**src/rtl/dvfs_pstate_sequencer.sv**
```systemverilog
// Steps P-state overrides one code at a time with safe V/F ordering and settle waits.
// Optional stats counters enabled by defining DVFS_SEQ_STATS_EN.
module dvfs_pstate_sequencer #(
   parameter int PSTATE_W   = 3,
   parameter int MAX_PSTATE = 6,
   parameter int SETTLE_W   = 8
) (
   input  logic                clk,
   input  logic                reset_n,
   input  logic                req_valid,
   output logic                req_ready,
   input  logic [PSTATE_W-1:0] req_pstate,
   input  logic [15:0]         power_budget_mw,
   input  logic [15:0]         current_power_mw,
   input  logic [SETTLE_W-1:0] volt_settle_cycles,
   input  logic [SETTLE_W-1:0] freq_settle_cycles,
   output logic                frequency_override_en,
   output logic [PSTATE_W-1:0] frequency_override,
   output logic                voltage_override_en,
   output logic [PSTATE_W-1:0] voltage_override,
   output logic [PSTATE_W-1:0] cur_pstate,
   output logic                busy,
   output logic                done_pulse,
   output logic                reject_pulse,
`ifdef DVFS_SEQ_STATS_EN
   output logic [15:0]         transition_count,
   output logic [15:0]         throttle_count,
`endif
   output logic                throttle_active
);

   typedef enum logic [2:0] {
      S_IDLE,
      S_V_STEP,
      S_V_WAIT,
      S_F_STEP,
      S_F_WAIT,
      S_DONE
   } state_t;

   localparam logic [PSTATE_W-1:0] LP_MAX = PSTATE_W'(MAX_PSTATE);
   localparam logic [PSTATE_W-1:0] LP_P1  = PSTATE_W'(1);
   localparam logic [SETTLE_W-1:0] LP_ONE = SETTLE_W'(1);

   state_t              r_state;
   state_t              w_next;
   logic [PSTATE_W-1:0] r_freq;
   logic [PSTATE_W-1:0] r_volt;
   logic [PSTATE_W-1:0] r_target;
   logic [PSTATE_W-1:0] w_target_n;
   logic                r_dir_up;
   logic                w_dir_up_n;
   logic                r_fen;
   logic                r_ven;
   logic [SETTLE_W-1:0] r_cnt;
   logic                r_reject;
   logic                r_throttle;
   logic                w_reject;
   logic                w_thr_start;

   logic                w_over;
   logic                w_thr;
   logic                w_cnt_last;
   logic                w_at_tgt;
   logic                w_step_done;
   logic [SETTLE_W-1:0] w_vload;
   logic [SETTLE_W-1:0] w_fload;

   assign w_over     = current_power_mw > power_budget_mw;
   assign w_thr      = w_over && (r_freq != '0);
   assign w_cnt_last = r_cnt == LP_ONE;
   assign w_at_tgt   = r_freq == r_target;
   assign w_vload    = (volt_settle_cycles == '0) ? LP_ONE : volt_settle_cycles;
   assign w_fload    = (freq_settle_cycles == '0) ? LP_ONE : freq_settle_cycles;

   // A step is complete after the second half of its V/F pair has settled.
   assign w_step_done = w_cnt_last &&
      ((r_state == S_F_WAIT && r_dir_up) ||
       (r_state == S_V_WAIT && !r_dir_up));

   assign req_ready             = (r_state == S_IDLE) && !w_thr;
   assign busy                  = r_state != S_IDLE;
   assign done_pulse            = r_state == S_DONE;
   assign reject_pulse          = r_reject;
   assign throttle_active       = r_throttle;
   assign frequency_override    = r_freq;
   assign frequency_override_en = r_fen;
   assign voltage_override      = r_volt;
   assign voltage_override_en   = r_ven;
   assign cur_pstate            = r_freq;

   always_comb begin
      w_next      = r_state;
      w_target_n  = r_target;
      w_dir_up_n  = r_dir_up;
      w_reject    = 1'b0;
      w_thr_start = 1'b0;
      unique case (r_state)
         S_IDLE: begin
            if (w_thr) begin
               w_next      = S_F_STEP;
               w_target_n  = r_freq - LP_P1;
               w_dir_up_n  = 1'b0;
               w_thr_start = 1'b1;
            end else if (req_valid) begin
               if (req_pstate > LP_MAX ||
                   (w_over && req_pstate > r_freq)) begin
                  w_reject = 1'b1;
               end else if (req_pstate == r_freq) begin
                  w_next = S_DONE;
               end else begin
                  w_target_n = req_pstate;
                  w_dir_up_n = req_pstate > r_freq;
                  w_next     = (req_pstate > r_freq) ? S_V_STEP : S_F_STEP;
               end
            end
         end
         S_V_STEP: w_next = S_V_WAIT;
         S_F_STEP: w_next = S_F_WAIT;
         S_V_WAIT: begin
            if (w_cnt_last)
               w_next = (!r_dir_up && w_at_tgt) ? S_DONE : S_F_STEP;
         end
         S_F_WAIT: begin
            if (w_cnt_last)
               w_next = (r_dir_up && w_at_tgt) ? S_DONE : S_V_STEP;
         end
         S_DONE:  w_next = S_IDLE;
         default: w_next = S_IDLE;
      endcase
   end

   always_ff @(posedge clk or negedge reset_n) begin
      if (!reset_n) begin
         r_state    <= S_IDLE;
         r_freq     <= '0;
         r_volt     <= '0;
         r_target   <= '0;
         r_dir_up   <= 1'b0;
         r_fen      <= 1'b0;
         r_ven      <= 1'b0;
         r_cnt      <= '0;
         r_reject   <= 1'b0;
         r_throttle <= 1'b0;
      end else begin
         r_state  <= w_next;
         r_target <= w_target_n;
         r_dir_up <= w_dir_up_n;
         r_reject <= w_reject;
         if (w_thr_start)
            r_throttle <= 1'b1;
         else if (r_state == S_DONE)
            r_throttle <= 1'b0;
         unique case (r_state)
            S_V_STEP: begin
               r_volt <= r_dir_up ? r_volt + LP_P1 : r_volt - LP_P1;
               r_ven  <= 1'b1;
               r_cnt  <= w_vload;
            end
            S_F_STEP: begin
               r_freq <= r_dir_up ? r_freq + LP_P1 : r_freq - LP_P1;
               r_fen  <= 1'b1;
               r_cnt  <= w_fload;
            end
            S_V_WAIT, S_F_WAIT: r_cnt <= r_cnt - LP_ONE;
            default: ;
         endcase
      end
   end

`ifdef DVFS_SEQ_STATS_EN
   logic [15:0] r_trans_cnt;
   logic [15:0] r_thr_cnt;

   always_ff @(posedge clk or negedge reset_n) begin
      if (!reset_n) begin
         r_trans_cnt <= '0;
         r_thr_cnt   <= '0;
      end else begin
         if (w_step_done && r_trans_cnt != 16'hFFFF)
            r_trans_cnt <= r_trans_cnt + 16'd1;
         if (r_state == S_DONE && r_throttle && r_thr_cnt != 16'hFFFF)
            r_thr_cnt <= r_thr_cnt + 16'd1;
      end
   end

   assign transition_count = r_trans_cnt;
   assign throttle_count   = r_thr_cnt;
`endif

endmodule

```
**config.mk**
```make
export PLATFORM = asap7
export DESIGN_NAME = dvfs_pstate_sequencer
export DESIGN_NICKNAME = d
export VERILOG_FILES = /design/src/rtl/dvfs_pstate_sequencer.sv
export SDC_FILE = /design/constraint.sdc
export NUM_CORES = 1
export LEC_CHECK = 0
export CAP_MARGIN = 20
export CORE_UTILIZATION = 65
export CORNER = TC
export DETAILED_ROUTE_END_ITERATION = 7
export DONT_BUFFER_PORTS = 1
export PLACE_DENSITY = 0.95
export SYNTH_ARGS = -nofsm -noshare
export SYNTH_HDL_FRONTEND = slang
export SYNTH_SLANG_ARGS = --single-unit
```
**constraint.sdc**
```tcl
# times in ps, capacitances in fF
create_clock -name clk -period 600 [get_ports clk]
set_input_delay 120 -clock clk [delete_from_list [all_inputs] [get_ports clk]]
set_output_delay 120 -clock clk [all_outputs]
set_load 1 [all_outputs]
```
==> flow_summary.yaml, run 1 <==
synth:
  synth_common_cells: "INVx1, DFFASRHQNx1, AND3x1"
  yosysTopAreaCell: "DFFASRHQNx1"
  yosysSeqAreaShare_pct: 27.92
  synth_most_common_cell: "INVx1"
  netlist.area_leader.share_pct: 27.92
  synth.area.top_cells: "DFFASRHQNx1, XNOR2x2, INVx1, AND3x1, AO21x1"
  synthCells: 271
  yosysWarnings: 1
  synth_flop_cell: "DFFASRHQNx1"
  postSynth.asyncResetShare_pct: 100.0
  syn_avg_cell_area_um2: 0.1252
  netlist_area_um2: 33.94
  synth.distinct_cells: 41
  ys_seq_elements: 25
global_route:
  groute.usage.overall_pct: 8.972
  grt_max_degree: 26
  gr-total-overflow: 0
  grt_pass1_wl_um: 1020
  first_global_vias: 2408
clock_network:
  cts_buffers: 3
  postCtsHoldBufs: 0
  cts_resized: 0
  cts_setup_buffers: 0
  cts_root_buffer: "BUFx2"
  cts_max_level: 1
  path_clk_slew_ps: 41
  clk_latency_ps: 50
  cts_sinks: 25
  tritoncts: "built"
  clockBufferDepth: 2
timing:
  max_freq_ghz: 2.370
  finalCriticalPeriod_ps: 421.9
  hold_ws_ps: 38.01
  drv_slew: 0
  rsz0062_at_grt: "false"
  slew_headroom_pct: 62.94
  finalWorstSetupSlack_ps: 178.1
  period_share_pct: 70.32
  worst_pin_slew_ps: 118.6
  hold_viol: 0
  worst_clock_skew_ps: 4.165
  fin_tns_setup_ps: 0
  setup_viol: 0
place:
  portBuffers: 0
  hpwl_um: 517.9
  pre_cts_ws_ps: 178.7
  gp_congestion: 0.6012
routing:
  wl_um: 627
  via_per_inst: 7.147
  highest_layer: "M5"
  vias: 2430
  drt_first_pass_iters: 3
  wl_m4_um: 111
  first_iter_violations: 56
  dr_wl_m3_um: 300
  drc: 0
  wl_per_cell_um: 1.844
  m2Wirelength_um: 182
  detail-route-antenna-nets: 0
finish:
  post-route-util_pct: 70.99
  antenna_cells: 0
  layout-drive-gt1-share_pct: 24.65
  area_growth_syn_to_layout_pct: 5.456
  fillers: 256
  final_nets: 343
worst_setup_path:
  crit_arrival_ps: 302
  slowest_stage: "OR4x1"
  cp_cell_sequence: "XOR2x1, AO21x1, OR3x1, OR4x1, AO21x2, AND3x1"
  path_max_fanout: 4
  worst_setup_path_start_kind: "input pin"
  crit_required_ps: 480
  worst-setup-path-type: "input pin to primary output"
  slowest_delay_ps: 40
  reg2reg_from: "cur_pstate[0]"
  endpoint_kind: "primary output"
  cp-startpoint: "power_budget_mw[8]"
floorplan:
  die-area_um2: 85.12
  core_area_um2: 50.42
  die_w_um: 9.226
  row_count: 26
  die_h_um: 9.226
  ios: 70
  initial_utilization_pct: 67.32
power_and_ir_drop:
  peakVddDrop_mv: 1.963
  power_density_mw_per_mm2: 9542
  cellLeakagePower_nw: 22.26
outcome:
  status: "finished clean"
run:
  cap_violations: 0
worst_hold_path:
  hold_class: "input pin to async pin"
## critical path, delay by kind of cell
kind                      cells  cell delay [ps]
and+or+nand+nor               3              107
xor gates and xnor gates      1               22
AOI/OAI and AO/OA             2               52
## path summary, 6_finish.rpt
check,to,slack (ps),cells after the start
min in group clk,voltage_override_en,54,1
max in group asynchronous,voltage_override[1],545,0
worst min-delay path,frequency_override_en,38,0
worst min register to register,voltage_override_en,54,1
worst max-delay path,req_ready,178,6
worst max register to register,r_dir_up,215,8
## final cells by class
cell class / count / area [um^2] / share of cell area (%)
tie: 25 / 1.094 / 3.055
clock buffer: 4 / 0.2916 / 0.8147
multi-input combinational: 186 / 21.32 / 59.55
sequential: 25 / 9.477 / 26.48
inverter: 48 / 2.100 / 5.866
tap: 52 / 1.516 / 4.236
## where the power goes
part	leakage (nW)	switching, mW	internal (mW)
clock	0.273	0.0145	0.00683
sequential	4.42	0.0373	0.0808
combinational	17.6	0.0940	0.108
## cells by family (layout without fill, tap and decap cells)
group	Yosys count	in the layout	share of synthesized area (%)
DFF	25	25	27.92
and+or+nand+nor	84	84	22.98
buffers and inverters	59	52	9.149
other	1	25	0.1289
xor gates and xnor gates	27	27	12.97
AOI/OAI and AO/OA	70	70	24.91
adders and majority gates	5	5	1.933
## cell usage in the layout, fill, tap and decap left out, types with 4 or more instances in the layout
| cell | netlist | final |
|---|---|---|
| AOI211x1 | 4 | 4 |
| TIEHIx1 | 1 | 25 |
| MAJx2 | 5 | 5 |
| XNOR2x2 | 15 | 15 |
| AND2x2 | 12 | 12 |
| AO32x1 | 4 | 4 |
| NAND2x1 | 13 | 13 |
| NOR2x1 | 7 | 7 |
| AO221x1 | 5 | 5 |
| OA21x2 | 6 | 6 |
| AO21x1 | 14 | 14 |
| OR3x1 | 12 | 12 |
| DFFASRHQNx1 | 25 | 25 |
| OA211x2 | 8 | 8 |
| OAI21x1 | 8 | 8 |
| INVx1 | 48 | 48 |
| BUFx2 | 7 | 4 |
| XNOR2x1 | 4 | 4 |
| OR4x1 | 8 | 8 |
| AOI21x1 | 6 | 6 |
| XOR2x2 | 7 | 7 |
| AND3x1 | 19 | 19 |
## through the flow
| step | total power [mW] | cell area [um^2] | std cells |
|---|---|---|---|
| floorplan | 0.3131 | 34.99 | 295 |
| global placement | 0.3154 | 35.50 | 336 |
| detailed placement | 0.3203 | 35.50 | 336 |
| CTS | 0.3404 | 35.79 | 340 |
| global route | 0.3529 | 35.79 | 340 |
| finish | 0.3416 | 35.79 | 340 |
## layer usage
metal,vias to the layer above,global-route usage (%)
M1,935,-
M2,1252,16.95
M3,209,18.26
M4,34,5.088
M5,0,3.626
M6,0,0
M7,-,0
## registers in the layout (all words and copies together) (netlist names)
name,flops
r_cnt,8
cur_pstate,3
r_state,3
r_target,3
voltage_override,3
frequency_override_en,1
r_dir_up,1
reject_pulse,1
throttle_active,1
voltage_override_en,1
Power figures use the tool's default switching activity.
==> run 2, diff against run 1 <==
--- a/config.mk
+++ b/config.mk
@@ -5,12 +5,13 @@
 export SDC_FILE = /design/constraint.sdc
 export NUM_CORES = 1
 export LEC_CHECK = 0
+export ABC_AREA = 1
 export CAP_MARGIN = 20
-export CORE_UTILIZATION = 65
+export CORE_UTILIZATION = 64
 export CORNER = TC
 export DETAILED_ROUTE_END_ITERATION = 7
 export DONT_BUFFER_PORTS = 1
-export PLACE_DENSITY = 0.95
+export PLACE_DENSITY = 0.93
 export SYNTH_ARGS = -nofsm -noshare
 export SYNTH_HDL_FRONTEND = slang
 export SYNTH_SLANG_ARGS = --single-unit
==> constraint.sdc (replaced) <==
# times in ps, capacitances in fF
create_clock -name clk -period 420 [get_ports clk]
set_input_delay 84 -clock clk [delete_from_list [all_inputs] [get_ports clk]]
set_output_delay 84 -clock clk [all_outputs]
set_load 1 [all_outputs]
==> run 2 against run 1 <==
  * First-iteration DRC count fell by 66%
  * Critical path depth fell by 1
  * Via count rose by 6.8%
  * Highest routed layer unchanged
  * Clock power rose by 79%
  * Clock skew rose by 1.3 ps
  * Largest power group unchanged
  * Combinational power rose by 72%
  * Largest cell class unchanged
  * Non-clock buffer count rose by 4
  * Cell count rose by 16%
  * Synthesized cell count rose by 16%
  * Worst setup slack got worse by 110 ps
  * Synthesized area rose by 8.4%
  * Sequential power rose by 29%
==> flow_summary.yaml, run 2 <==
outcome:
  status: "finished clean"
finish:
  max_flop_register: "r_cnt"
  multi_input_area_um2: 23.50
  final_nets: 394
  final_common_cell: "INVx1"
  fillers: 295
  area_growth_syn_to_layout_pct: 7.571
  final_cells: 393
  antenna_cells: 0
  regArea_um2: 9.477
  layout-drive-gt1-share_pct: 17.40
  mostFrequentLayoutCells: "INVx1, NOR2x1, NAND2x1, DFFASRHQNx1, TIEHIx1"
  largest_reg_flops: 8
power_and_ir_drop:
  clock_power_share_pct: 7.1
  switchingPower_mw: 0.2480
  p_sw_share_pct: 46.09
  power_mw: 0.5381
  cellLeakagePower_nw: 24.79
  peakVddDrop_mv: 3.371
  p_int_mw: 0.2900
  combPwrFrac_pct: 64.6
  power_density_mw_per_mm2: 13600
  pwr-share-seq_pct: 28.3
clock_network:
  clk_latency_ps: 50
  cts_setup_buffers: 0
  cts_sinks: 25
  path_clk_slew_ps: 41
  cts_max_level: 1
  postCtsHoldBufs: 0
  cts_buffers: 3
  tritoncts: "built"
  clockBufferDepth: 2
  cts_resized: 0
  cts_root_buffer: "BUFx2"
floorplan:
  core_area_um2: 54.72
  row_count: 27
  die_w_um: 9.581
  ios: 70
  die-area_um2: 91.80
  initial_utilization_pct: 67.23
  die_h_um: 9.581
place:
  hpwl_um: 564.7
  pre_cts_ws_ps: 51.34
  dp_cells: 388
  gp_congestion: 0.5419
  portBuffers: 0
global_route:
  gr-total-overflow: 0
  grt_pass1_wl_um: 1075
  grt_max_degree: 26
  first_global_vias: 2582
  grt_busiest_layer: "M3"
  use_m3_pct: 19.34
  use_m2_pct: 17.34
  gr-usage-m4_pct: 4.151
  groute.usage.overall_pct: 9.077
worst_hold_path:
  hold_class: "input pin to flop"
worst_setup_path:
  worst-setup-path-type: "flop to primary output"
  crit_arrival_ps: 272
  endpoint_kind: "primary output"
  crit_required_ps: 336
  path_max_fanout: 9
  worst_setup_path_start_kind: "flop"
timing:
  rsz0062_at_grt: "false"
  worst_pin_slew_ps: 108.2
  fin_tns_setup_ps: 0
  hold_viol: 0
  max_freq_ghz: 2.808
  slew_headroom_pct: 66.19
  hold_ws_ps: 26.77
  worst_clock_skew_ps: 5.438
  drv_slew: 0
  finalCriticalPeriod_ps: 356.2
  period_share_pct: 84.80
  setup_viol: 0
  finalWorstSetupSlack_ps: 63.83
synth:
  netlist_area_um2: 36.79
  ys_seq_elements: 25
  yosysSeqAreaShare_pct: 25.76
  netlist.area_leader.share_pct: 25.76
  synth_flop_cell: "DFFASRHQNx1"
  yosysWarnings: 1
  postSynth.asyncResetShare_pct: 100.0
  synth_most_common_cell: "INVx1"
  syn_avg_cell_area_um2: 0.1168
  synth_common_cells: "INVx1, NOR2x1, DFFASRHQNx1, NAND2x1, AO21x1"
  synth.area.top_cells: "DFFASRHQNx1, INVx1, NOR2x1, NAND2x1, AOI21x1"
  yosysTopAreaCell: "DFFASRHQNx1"
  synth.distinct_cells: 40
  synthCells: 315
run:
  cap_violations: 0
routing:
  vias: 2595
  first_iter_violations: 19
  dr_wl_m3_um: 322
  wl_m4_um: 97
  wl_um: 647
  wl_per_cell_um: 1.646
  drt_first_pass_iters: 4
  m2Wirelength_um: 186
  detail-route-antenna-nets: 0
  drc: 0
  via_per_inst: 6.603
run 2: layer usage:
metal / up-vias / share of wire (%)
M7: - / 0
M6: 0 / 0
M5: 0 / 6.2
M4: 42 / 15
M3: 204 / 50
M2: 1314 / 29
M1: 1035 / -
run 2: area by class of cell:
| class | instances | area share (%) |
|---|---|---|
| sequential | 25 | 23.95 |
| tie | 25 | 2.763 |
| inverter | 70 | 7.996 |
| multi-input combinational | 211 | 59.40 |
| clock buffer | 4 | 1.069 |
| tap | 54 | 3.979 |
| timing repair buffer | 4 | 0.8475 |
run 2: worst max-delay path, stage by stage, from the launching register on:
cell	delay, ps
DFFASRHQNx1	83
INVx1	22
BUFx3	30
NOR2x1	30
INVx2	31
AOI21x1	24
run 2: path summary, 6_finish.rpt:
| path | from | end | slack, ps | depth (start not counted) |
|---|---|---|---|---|
| min in group asynchronous | reset_n | r_cnt[2] | 42 | 1 |
| setup / recovery | r_state[1] | req_ready | 64 | 5 |
| hold reg to reg | throttle_active | throttle_active | 58 | 1 |
| setup reg to reg | cur_pstate[0] | r_target[1] | 76 | 9 |
| max in group asynchronous | reset_n | throttle_active | 349 | 1 |
| hold / removal | req_valid | reject_pulse | 27 | 1 |
run 2: stage by stage:
stage	util (%)	cell area [um^2]
after global routing	72.32	39.57
final	72.32	39.57
after global placement	71.41	39.07
after CTS	72.18	39.50
after detailed placement	71.41	39.07
after floorplan	-	37.84
run 2: kinds of logic after synthesis:
logic type      count (synthesis)  synth area share [%]
simple gates                  104                 27.82
flops                          25                 25.76
xor+xnor                       22                 9.750
buf+inv                        78                 10.23
compound gates                 82                 25.21
other cells                     1                0.1189
fa+ha+maj                       3                 1.110
run 2: power by group through the flow:
stage	Combinational (mW)	Clock (mW)	Sequential (mW)
global route	0.364	0.0411	0.154
detailed placement	0.345	0	0.154
CTS	0.346	0.0386	0.152
finish	0.348	0.0382	0.152
floorplan	0.328	0	0.144
global placement	0.339	0	0.153
